### config.mk
export PLATFORM = asap7
export DESIGN_NAME = regbank_write_demux_flat
export DESIGN_NICKNAME = d
export VERILOG_FILES = /design/src/rtl/regbank_write_demux_if.sv /design/src/rtl/regbank_write_demux.sv /design/src/flat_wrapper.sv
export SDC_FILE = /design/constraint.sdc
export NUM_CORES = 1
export LEC_CHECK = 0
export ABC_AREA = 1
export ABC_CLOCK_PERIOD_IN_PS = 790
export BUFFER_PORTS_ARGS = -buffer_cell BUFx3_ASAP7_75t_R
export CAP_MARGIN = 20
export CORE_ASPECT_RATIO = 1.4
export CORE_MARGIN = 3
export CORE_UTILIZATION = 35
export CORNER = BC
export CTS_CLUSTER_SIZE = 40
export DETAILED_ROUTE_END_ITERATION = 8
export GPL_ROUTABILITY_DRIVEN = 0
export GPL_TIMING_DRIVEN = 0
export PLACE_DENSITY = 0.54
export SLEW_MARGIN = 0
export SYNTH_ARGS = -nofsm -noshare
export SYNTH_HDL_FRONTEND = slang
export SYNTH_SLANG_ARGS = --single-unit
### constraint.sdc
# times in ps, capacitances in fF
create_clock -name clk -period 790 [get_ports clk]
set_input_delay 197.5 -clock clk [delete_from_list [all_inputs] [get_ports clk]]
set_output_delay 197.5 -clock clk [all_outputs]
set_load 1 [all_outputs]
### src/rtl/regbank_write_demux_if.sv
// regbank_write_demux_if: valid/ready register-write request channel.
interface regbank_write_demux_if #(
    parameter int AW = 3,
    parameter int DW = 32
);
    logic          valid;
    logic          ready;
    logic [AW-1:0] addr;
    logic [DW-1:0] data;
    modport master(output valid, addr, data, input ready);
    modport slave(input valid, addr, data, output ready);
endinterface

### src/rtl/regbank_write_demux.sv
// regbank_write_demux: one-entry write stage decoding into a one-hot strobe over the register array.
module regbank_write_demux #(
    parameter int NREGS    = 8,
    parameter int AW       = 3,
    parameter int DW       = 32,
    parameter bit ZERO_REG = 1
) (
    input  logic                   clk,
    input  logic                   rst,
    regbank_write_demux_if.slave   i_wr,
    input  logic                   i_commit_stall,
    output logic [NREGS-1:0]       o_wr_en_onehot,
    output logic [NREGS*DW-1:0]    o_regs_flat,
    output logic                   o_busy,
    output logic                   o_err_addr
);
    typedef enum logic {EMPTY, PEND} state_t;
    state_t        r_state, w_next;
    logic [AW-1:0] r_hold_addr;
    logic [DW-1:0] r_hold_data;
    logic          r_err_addr;
    logic [DW-1:0] r_regs [NREGS];
    logic          w_accept, w_commit, w_oor;
    assign i_wr.ready = (r_state == EMPTY) | !i_commit_stall;
    assign w_accept   = i_wr.valid & i_wr.ready;
    assign w_commit   = (r_state == PEND) & !i_commit_stall;
    assign w_oor      = 32'(i_wr.addr) >= 32'(NREGS);
    assign o_busy     = r_state == PEND;
    assign o_err_addr = r_err_addr;
    always_comb begin
        w_next = r_state;
        w_next = w_accept ? PEND : (w_commit ? EMPTY : r_state);
    end
    always_ff @(posedge clk or posedge rst) begin
        if (rst) begin
            r_state     <= EMPTY;
            r_hold_addr <= '0;
            r_hold_data <= '0;
            r_err_addr  <= 1'b0;
        end else begin
            r_state    <= w_next;
            r_err_addr <= w_accept & w_oor;
            if (w_accept) begin
                r_hold_addr <= i_wr.addr;
                r_hold_data <= i_wr.data;
            end
        end
    end
    // out-of-range addresses match no lane, so they pass through without a strobe
    for (genvar g = 0; g < NREGS; g++) begin : g_reg
        assign o_wr_en_onehot[g] = w_commit && (r_hold_addr == AW'(g)) && !(ZERO_REG && g == 0);
        assign o_regs_flat[g*DW +: DW] = r_regs[g];
        always_ff @(posedge clk or posedge rst) begin
            if (rst) r_regs[g] <= '0;
            else if (o_wr_en_onehot[g]) r_regs[g] <= r_hold_data;
        end
    end
endmodule

### src/flat_wrapper.sv
// flat-port wrapper written by rule: the top's interface ports become plain ports
module regbank_write_demux_flat 
#(
    parameter int NREGS    = 8,
    parameter int AW       = 3,
    parameter int DW       = 32,
    parameter bit ZERO_REG = 1
)
  (clk, rst, i_commit_stall, o_wr_en_onehot, o_regs_flat, o_busy, o_err_addr, i_wr_valid, i_wr_addr, i_wr_data, i_wr_ready);
  regbank_write_demux_if #(.AW(AW), .DW(DW)) i_wr_i ();
  input  logic clk;
  input  logic rst;
  input  logic i_commit_stall;
  output logic [NREGS-1:0] o_wr_en_onehot;
  output logic [NREGS*DW-1:0] o_regs_flat;
  output logic o_busy;
  output logic o_err_addr;
  input wire logic [$bits(i_wr_i.valid)-1:0] i_wr_valid;
  input wire logic [$bits(i_wr_i.addr)-1:0] i_wr_addr;
  input wire logic [$bits(i_wr_i.data)-1:0] i_wr_data;
  output wire logic [$bits(i_wr_i.ready)-1:0] i_wr_ready;
  assign i_wr_i.valid = i_wr_valid;
  assign i_wr_i.addr = i_wr_addr;
  assign i_wr_i.data = i_wr_data;
  assign i_wr_ready = i_wr_i.ready;
  regbank_write_demux #(.NREGS(NREGS), .AW(AW), .DW(DW), .ZERO_REG(ZERO_REG)) u_core (.clk(clk), .rst(rst), .i_wr(i_wr_i), .i_commit_stall(i_commit_stall), .o_wr_en_onehot(o_wr_en_onehot), .o_regs_flat(o_regs_flat), .o_busy(o_busy), .o_err_addr(o_err_addr));
endmodule
Word-level counts from Yosys, hierarchy flattened
Cells that the tools add are included.

cells by class
  equal/unequal tests = 7
  muxes and demuxes = 2
  bitwise operators = 4
  reduce and logical (&&, ||, !) cells = 9

operators by type and width
  cell                  count
  $eq A3 B3 Y1 const B  4
  $logic_and A1 B1 Y1   7
  $eq A3 B2 Y1 const B  2
  $eq A3 B1 Y1 const B  1
  $and A1 B1 Y1         2
  $mux W1               2
  $reduce_bool A2 Y1    1
  $logic_not A1 Y1      1
  $not A1 Y1            1
  $or A1 B1 Y1          1

storage, ports and cells
  bits in registers = 260
  logic and storage cells = 32

Logic depth before layout (Yosys ltp)
Gate-level depths: netlist of run 1.

  depth after elaboration = 4
  depth in mapped cells = 8

Worst setup path after synthesis of run 1
No wires, ideal clock.

  path type = input -> output
  start point = in i_commit_stall
  end point = out o_wr_en_onehot[1]
  data arrival time = 295.9 ps
  path slack = 296.6 ps
  stages = 7
  path buffers = 4
  path through = BUFx3 NOR2x2 NAND2x1 BUFx6f BUFx12f BUFx12f NOR2x1

on the way
  longest elaborated chain between the ends = 3

RTL lines
  item                 RTL line                   text
  from (decl)          flat_wrapper.sv:13         input logic i_commit_stall;
  $logic_not A1 Y1     regbank_write_demux.sv:26  assign w_commit = (r_state == PEND) & !i_commit_stall;
  $and A1 B1 Y1        regbank_write_demux.sv:26
  $logic_and A1 B1 Y1  regbank_write_demux.sv:51  assign o_wr_en_onehot[g] = w_commit && (r_hold_addr == AW'(g)) && !(ZERO_REG && g == 0);
  to (decl)            flat_wrapper.sv:14         output logic [NREGS-1:0] o_wr_en_onehot;

Every way passes these cells.

Worst setup path after layout of run 1
  start point = in i_commit_stall
  end point = out o_wr_en_onehot[2]

The elaborated chain is that of the path after synthesis.

==> out/results.ini, run 1 <==
[setup_path]
crit_arrival_ps = 329
crit_chain = BUFx3 -> NOR2x2 -> NAND2x1 -> BUFx6f -> BUFx12f -> BUFx12f -> NOR2x1 -> BUFx3
path_buf_inv = 5
worstSetupPathType = input pin to primary output
cp_top_family = buffers and inverters
start_kind = input pin
endpoint_kind = primary output
slowest_stage = BUFx6f
cp.required_ps = 593
worstPathMaxFanout = 10
cpPeakStageDelay_ps = 18

[cts]
cts_buffers = 16
clk_latency_ps = 67
cts.sinks = 260
clk_path_buf_depth = 3
path_clk_slew_ps = 13
holdBufCountCts = 0
ctsResizeCount = 0
cts-root-buf = BUFx8
h-tree-depth = 1
cts_tree = done
cts_setup_buffers = 0

[synth]
syn_area_per_cell_um2 = 0.147
seq_area_frac_synth_pct = 46.0
yosysUniqueCellTypes = 21
post-synth-top-count-cell = INVx1
syn_inst = 1461
synthArstFlopShare_pct = 100
ys_top_cells_by_count = 295 x INVx1, 260 x DFFASRHQNx1, 167 x NAND2x1, 163 x OAI21x1, 128 x NAND3x1
yosys_warnings = 1
synth_area_leaders = DFFASRHQNx1 46%, NAND3x1 9.6%, OAI21x1 8.9%, NOR3x1 7.3%, NAND2x1 6.8%
synth-main-ff-cell = DFFASRHQNx1
synth-seq-cells = 260
synth_top_area_share_pct = 46.0
yosysTopAreaCell = DFFASRHQNx1
syn_area_um2 = 214

[sta]
max-slew-margin-rel_pct = 59.0
finalSetupTns_ps = 0
period_needed_ps = 527
worst_pin_slew_ps = 131
hold-worst-slack_ps = 45.4
clock_skew_ps = 7.31
grt_setup_unrepaired = false
min_period_over_period_pct = 66.7
slew_viol_final = 0
setup_violations = 0
hold_viol_final = 0
fmax_ghz = 1.90

[floorplanning]
rows = 107
die_w_um = 26.9
core_um2 = 602
start_util_pct = 35.6
ios = 306
die_y_um = 35.3
dieArea_um2 = 949

[routing]
postRouteAntennaNets = 0
drc = 0
wl_m4_um = 731
via_per_inst = 6.46
firstDrtPassIters = 3
m2Wirelength_mm = 2.39
drtIter0Drc = 174
via_count = 14700
drt-total-wl_mm = 6.65
wl_m3_mm = 3.26
wl_per_cell_um = 2.93

[layout]
instances_no_fill = 2270
layout.nets = 2085
area_growth_syn_to_layout_pct = 23.7
drive_above_1_share_pct = 21.9
multi_input_area_um2 = 90.8
nFillCells = 3178
seq_area_um2 = 98.6
antenna_cells = 0

[status]
outcome = finished, final reports clean

[global_routing]
grt_max_degree = 54
grt_pass1_vias = 13500
grt-ovfl-total = 0
grt_pass1_wl_mm = 9.41
grt_usage_pct = 8.22

[power]
leakagePower_nw = 119
powerDensity_nw_per_um2 = 8630
p_total_mw = 2.29
ir_worst_vdd_v = 0.00213

[run]
cap_violations = 0

[place]
dpl.hpwl_mm = 5.24
dpl.cell_count = 2242
portBuffers = 270

[min_path]
worstHoldPathType = flip-flop to flip-flop

==> state kept, by name, summed over array words and instances, names as in the netlist <==
| signal | flops |
|---|---|
| u_core.o_regs_flat | 224 |
| u_core.r_hold_addr | 3 |
| u_core.o_busy | 1 |
| u_core.r_hold_data | 32 |
==> layout make-up <==
cell class,count,share of cell area [%]
repair buffers,275,9.52
inverters,300,5.00
multi-input cells,761,34.3
flip-flops and latches,260,37.2
plain buffers,138,4.40
clock inverters,6,0.242
tie cells,294,4.85
well taps,214,2.35
clock buffers,22,2.19
==> power by group <==
part           leakage [nW]  switching [mW]  internal, mW
combinational          83.3           0.629         0.453
clock                  6.24           0.195         0.211
sequential             29.7          0.0578         0.742
==> worst paths after layout <==
check	slack, ps	to	from	cells past startpoint
max	263	o_wr_en_onehot[2]	i_commit_stall	8
min	45	u_core.o_regs_flat[237]	u_core.o_regs_flat[237]	3
max reg2reg	578	u_core.o_regs_flat[249]	u_core.o_busy	6
min reg2reg	45	u_core.o_regs_flat[237]	u_core.o_regs_flat[237]	3
max in group asynchronous	470	u_core.o_regs_flat[75]	rst	6
min in group asynchronous	139	u_core.o_regs_flat[99]	rst	2
==> metrics by stage <==
step / util, % / setup WS (ps) / cell area, um^2
5_1_grt: 44.0 / 259 / 265
3_3_place_gp: 42.7 / -106 / 257
4_1_cts: 44.0 / 266 / 265
2_1_floorplan: - / 97.4 / 227
3_5_place_dp: 42.9 / 266 / 259
6_report: 44.0 / 263 / 265
==> cell families after synthesis <==
kind of cell / share of synthesized area, %
DFF: 46.0
other: 0.0408
AOI/OAI and AO/OA: 14.1
and+or+nand+nor: 28.2
buffers and inverters: 11.6
==> tightest hold or removal path, stage by stage (launching register included) <==
cell and delay [ps]:
DFFASRHQNx1 38, INVx1 8, OAI21x1 6, NAND2x1 6
==> per-layer routing <==
layer,up-vias,part of all wire (%),GRT usage (%)
M5,0,4.1,2.02
M1,5313,-,-
M2,8462,36,16.8
M3,711,49,17.1
M7,-,0,0
M6,0,0,0
M4,181,11,4.04
==> cell usage in the layout (no fill, tap or decap) <==
cell / netlist / layout
AND2x2: 1 / 1
AO21x1: 1 / 1
AOI21x1: 96 / 96
BUFx12: 0 / 2
BUFx12f: 2 / 2
BUFx16f: 0 / 19
BUFx2: 73 / 75
BUFx3: 54 / 324
BUFx4f: 8 / 8
BUFx6f: 1 / 1
BUFx8: 0 / 4
DFFASRHQNx1: 260 / 260
INVx1: 295 / 294
INVx13: 0 / 1
INVx2: 4 / 4
INVx3: 1 / 4
INVx4: 0 / 2
INVx5: 0 / 1
NAND2x1: 167 / 167
NAND2x2: 2 / 2
NAND3x1: 128 / 128
NOR2x1: 104 / 104
NOR2x2: 1 / 1
NOR3x1: 98 / 98
OAI21x1: 163 / 163
TIEHIx1: 1 / 260
TIELOx1: 1 / 34
No activity file was read; power rests on OpenSTA's default activity.
==> run 2, diff against run 1 <==
Settings changed: ABC_CLOCK_PERIOD_IN_PS 790 to 440, PLACE_DENSITY 0.54 to 0.56.
Clock period 790 ps to 440 ps, I/O delays scaled along.
==> out/results.ini, run 2 (synthesis results as in run 1) <==
[sta]
grt_setup_unrepaired = false
worst_slack_ps = 63.8
clock_skew_ps = 8.29
hold_viol_final = 0
max-slew-margin-rel_pct = 12.0
finalSetupTns_ps = 0
period_needed_ps = 376
min_period_over_period_pct = 85.5
hold-worst-slack_ps = 45.5
worst_pin_slew_ps = 281
fmax_ghz = 2.66
setup_violations = 0
slew_viol_final = 0

[floorplanning]
dieArea_um2 = 949
core_um2 = 602
start_util_pct = 35.6
die_y_um = 35.3
die_w_um = 26.9
ios = 306
rows = 107

[routing]
postRouteAntennaNets = 0
wl_per_cell_um = 2.96
via_per_inst = 6.46
via_count = 14600
firstDrtPassIters = 4
drc = 0
drtIter0Drc = 199
drt-total-wl_mm = 6.69

[cts]
cts_buffers = 15
cts.sinks = 260
ctsResizeCount = 0
clk_latency_ps = 68
cts-root-buf = BUFx8
h-tree-depth = 1
holdBufCountCts = 0
cts_setup_buffers = 0
path_clk_slew_ps = 15
cts_tree = done
clk_path_buf_depth = 3

[place]
portBuffers = 270
dpl.hpwl_mm = 5.20
pre_cts_ws_ps = 93.4

[layout]
largest_register_ffs = 224
drive_above_1_share_pct = 21.7
final_util_pct = 43.8
final_common_cell = BUFx3
layout_common_cells = 324 x BUFx3, 294 x INVx1, 260 x DFFASRHQNx1, 260 x TIEHIx1, 167 x NAND2x1
antenna_cells = 0
area_growth_syn_to_layout_pct = 23.0
layout.nets = 2081

[power]
ir_worst_vdd_v = 0.00610
powerDensity_nw_per_um2 = 15400
leakagePower_nw = 118
p_total_mw = 4.05

[setup_path]
worstPathMaxFanout = 10
worstSetupPathType = flip-flop to primary output
start_kind = flip-flop
cp.required_ps = 330
crit_arrival_ps = 266
endpoint_kind = primary output

[status]
outcome = finished, final reports clean

[min_path]
worstHoldPathType = flip-flop to flip-flop

[global_routing]
grt_usage_pct = 8.27
grt_pass1_vias = 13400
grt_max_degree = 103
grt_pass1_wl_mm = 9.42
grt-ovfl-total = 0

[run]
cap_violations = 0

## run 2: cell types whose count changed in the layout (fill, tap and decap cells not counted)
cell / before / now
INVx8: 0 / 1
INVx4: 2 / 0
BUFx8: 4 / 6
BUFx16f: 19 / 13
INVx5: 1 / 0
BUFx24: 0 / 1
INVx6: 0 / 1
INVx13: 1 / 0
INVx3: 4 / 1
BUFx2: 75 / 77
## run 2: final timing paths
path / from / to / slack [ps] / cells past startpoint
max in group asynchronous: rst / u_core.o_regs_flat[245] / 227 / 3
worst min-delay path: u_core.o_regs_flat[167] / u_core.o_regs_flat[167] / 45 / 3
worst max-delay path: u_core.r_hold_addr[1] / o_wr_en_onehot[6] / 64 / 6
worst max register to register: u_core.o_busy / u_core.o_regs_flat[246] / 225 / 6
min in group asynchronous: rst / u_core.o_regs_flat[99] / 54 / 2
worst min register to register: u_core.o_regs_flat[167] / u_core.o_regs_flat[167] / 45 / 3
## run 2: through the flow
stage               instance area, um^2  cells
global route                        264   2264
global placement                    257   2237
finish                              264   2264
floorplan                           227   1753
detailed placement                  258   2239
CTS                                 264   2264
## run 2: critical path: stages (launching register included)
cell and delay, ps:
DFFASRHQNx1 52, INVx1 15, NAND2x1 19, BUFx3 30
BUFx2 38, NOR2x1 15, BUFx3 16
## run 2: routing by layer
metal  global-route usage, %  up-vias  wire, um
M1                         -     5303         -
M2                      16.5     8425      2360
M3                      17.1      723      3260
M4                      4.20      181       749
M5                      2.40        0       324
M6                         0        0         0
M7                         0        -         0
## run 2: area by class of cell
type                       count  area [um^2]
fill                        3125          339
sequential                   260         98.6
multi-input combinational    761         90.8
timing repair buffer         272         24.4
inverter                     300         13.3
tie                          294         12.9
buffer                       138         11.6
tap                          214         6.24
clock buffer                  24         5.66
clock inverter                 1        0.146
## run 2: power breakdown
part	total, mW	internal [mW]	switching, mW
clock network	0.676	0.355	0.321
logic	1.94	0.810	1.13
registers	1.44	1.33	0.104
==> run 3, diff against run 2 <==
Settings changed: ABC_AREA 1 to unset, PLACE_DENSITY 0.56 to 0.57.
==> out/results.ini, run 3 <==
[power]
combPwrFrac_pct = 42.3
switching_share_pct = 29.7
internal_power_mw = 2.76
powerDensity_nw_per_um2 = 17900
ir_worst_vdd_v = 0.00430
leakagePower_nw = 114
clock_power_share_pct = 16.9
pwr-share-seq_pct = 40.8
p_total_mw = 3.92
p_switching_mw = 1.17

[place]
dpl.hpwl_mm = 3.92
portBuffers = 271
pre_cts_ws_ps = 98.8
dpl_cell_area_um2 = 214

[synth]
synth_comb_area_leader = compound AO/OA/AOI/OAI gates
yosysTopAreaCell = DFFASRHQNx1
synth_area_leaders = DFFASRHQNx1 58%, OA21x2 15%, NAND2x1 13%, INVx1 5.7%, BUFx2 3.5%
synth-seq-cells = 260
syn_inst = 1142
syn_area_per_cell_um2 = 0.150
syn_area_um2 = 171
seq_area_frac_synth_pct = 57.6
yosysUniqueCellTypes = 20
synth_xor_area_share_pct = 0
synth_adder_area_share_pct = 0
yosys_warnings = 1
synth-main-ff-cell = DFFASRHQNx1
synth_top_area_share_pct = 57.6
synthSimpleGateAreaFrac_pct = 13.9
synthArstFlopShare_pct = 100
ys_top_cells_by_count = 260 x DFFASRHQNx1, 260 x NAND2x1, 259 x OA21x2, 225 x INVx1, 82 x BUFx2
synth_compound_area_share_pct = 15.6

[floorplanning]
dieArea_um2 = 794
die_w_um = 24.7
start_util_pct = 35.5
ios = 306
rows = 96
die_y_um = 32.2
core_um2 = 483

[cts]
clk_path_buf_depth = 3
clk_latency_ps = 65
path_clk_slew_ps = 16
cts.sinks = 260
holdBufCountCts = 0
cts_buffers = 15
cts-root-buf = BUFx8
cts_setup_buffers = 0
h-tree-depth = 1
cts_tree = done
ctsResizeCount = 0

[routing]
drtIter0Drc = 186
postRouteAntennaNets = 0
drc = 0
via_count = 11600
wl_m3_mm = 2.34
firstDrtPassIters = 4
m2Wirelength_mm = 1.70
wl_per_cell_um = 2.63
drt-total-wl_mm = 5.06
via_per_inst = 6.04
wl_m4_um = 729

[layout]
area_growth_syn_to_layout_pct = 28.3
multi_input_area_um2 = 50.5
seq_area_um2 = 98.6
layout.nets = 1763
layout_common_cells = 279 x BUFx3, 260 x NAND2x1, 260 x DFFASRHQNx1, 260 x TIEHIx1, 259 x OA21x2
fin_area_um2 = 220
final_common_cell = BUFx3
final_util_pct = 45.5
drive_above_1_share_pct = 39.5
largest_register_ffs = 224
nFillCells = 2571
antenna_cells = 0

[global_routing]
grt_pass1_vias = 10800
grt_max_degree = 104
grt_pass1_wl_mm = 7.26
grt_usage_pct = 7.45
grt-ovfl-total = 0

[sta]
clock_skew_ps = 6.82
setup_violations = 0
finalSetupTns_ps = 0
slew_viol_final = 0
period_needed_ps = 345
max-slew-margin-rel_pct = 31.3
min_period_over_period_pct = 78.3
fmax_ghz = 2.90
hold_viol_final = 0
grt_setup_unrepaired = false
worst_slack_ps = 95.4
worst_pin_slew_ps = 220

[setup_path]
endpoint_kind = primary output
cp.required_ps = 330
start_kind = flip-flop
crit_arrival_ps = 235
worstSetupPathType = flip-flop to primary output
worstPathMaxFanout = 10

[status]
outcome = finished, final reports clean

[min_path]
worstHoldPathType = flip-flop to flip-flop

[run]
cap_violations = 0

run 3: stage by stage:
| stage | cells | hold slack [ps] |
|---|---|---|
| 2_1_floorplan | 1434 | 50.1 |
| 3_3_place_gp | 1897 | 49.4 |
| 3_5_place_dp | 1899 | 49.1 |
| 4_1_cts | 1923 | 49.7 |
| 5_1_grt | 1923 | 50.1 |
| 6_report | 1923 | 49.4 |
run 3: worst max-delay path: stages, from the launching register on:
cell,delay (ps)
DFFASRHQNx1,59
INVx3,18
AND4x1,29
BUFx6f,22
BUFx6f,19
BUFx3,15
run 3: area by class of cell:
class | count | area share, %
buffer | 122 | 5.48
clock buffer | 21 | 2.48
clock inverter | 3 | 0.119
inverter | 228 | 4.60
multi-input combinational | 530 | 23.0
sequential | 260 | 44.9
tap | 192 | 2.55
tie | 294 | 5.85
timing repair buffer | 273 | 11.1
run 3: logic make-up (layout without fill, tap and decap cells):
| family | count (synthesis) | after routing |
|---|---|---|
| simple gates | 269 | 269 |
| compound gates | 261 | 261 |
| buf+inv | 350 | 647 |
| flops | 260 | 260 |
| other cells | 2 | 294 |
run 3: worst paths after layout:
check | startpoint | end | slack (ps) | cells past startpoint
setup / recovery | u_core.o_busy | o_wr_en_onehot[1] | 95 | 5
setup reg to reg | u_core.o_busy | u_core.o_regs_flat[106] | 249 | 5
hold reg to reg | u_core.o_regs_flat[203] | u_core.o_regs_flat[203] | 49 | 2
max in group asynchronous | rst | u_core.o_regs_flat[156] | 222 | 3
hold / removal | u_core.o_regs_flat[203] | u_core.o_regs_flat[203] | 49 | 2
min in group asynchronous | rst | u_core.o_regs_flat[110] | 53 | 2
run 3: routing by layer:
metal	up-vias	track usage, %	share of wire (%)
M5	2	2.71	5.7
M7	-	0	0
M2	6536	14.1	34
M4	187	5.01	14
M3	665	14.8	46
M6	0	0	0
M1	4223	-	-
run 3: power groups by stage:
stage	clock network [mW]	registers [mW]	logic (mW)
3_3_place_gp	0	1.64	1.69
3_5_place_dp	0	1.62	1.69
4_1_cts	0.672	1.60	1.70
2_1_floorplan	0	1.62	0.910
6_report	0.661	1.60	1.66
5_1_grt	0.694	1.62	1.77
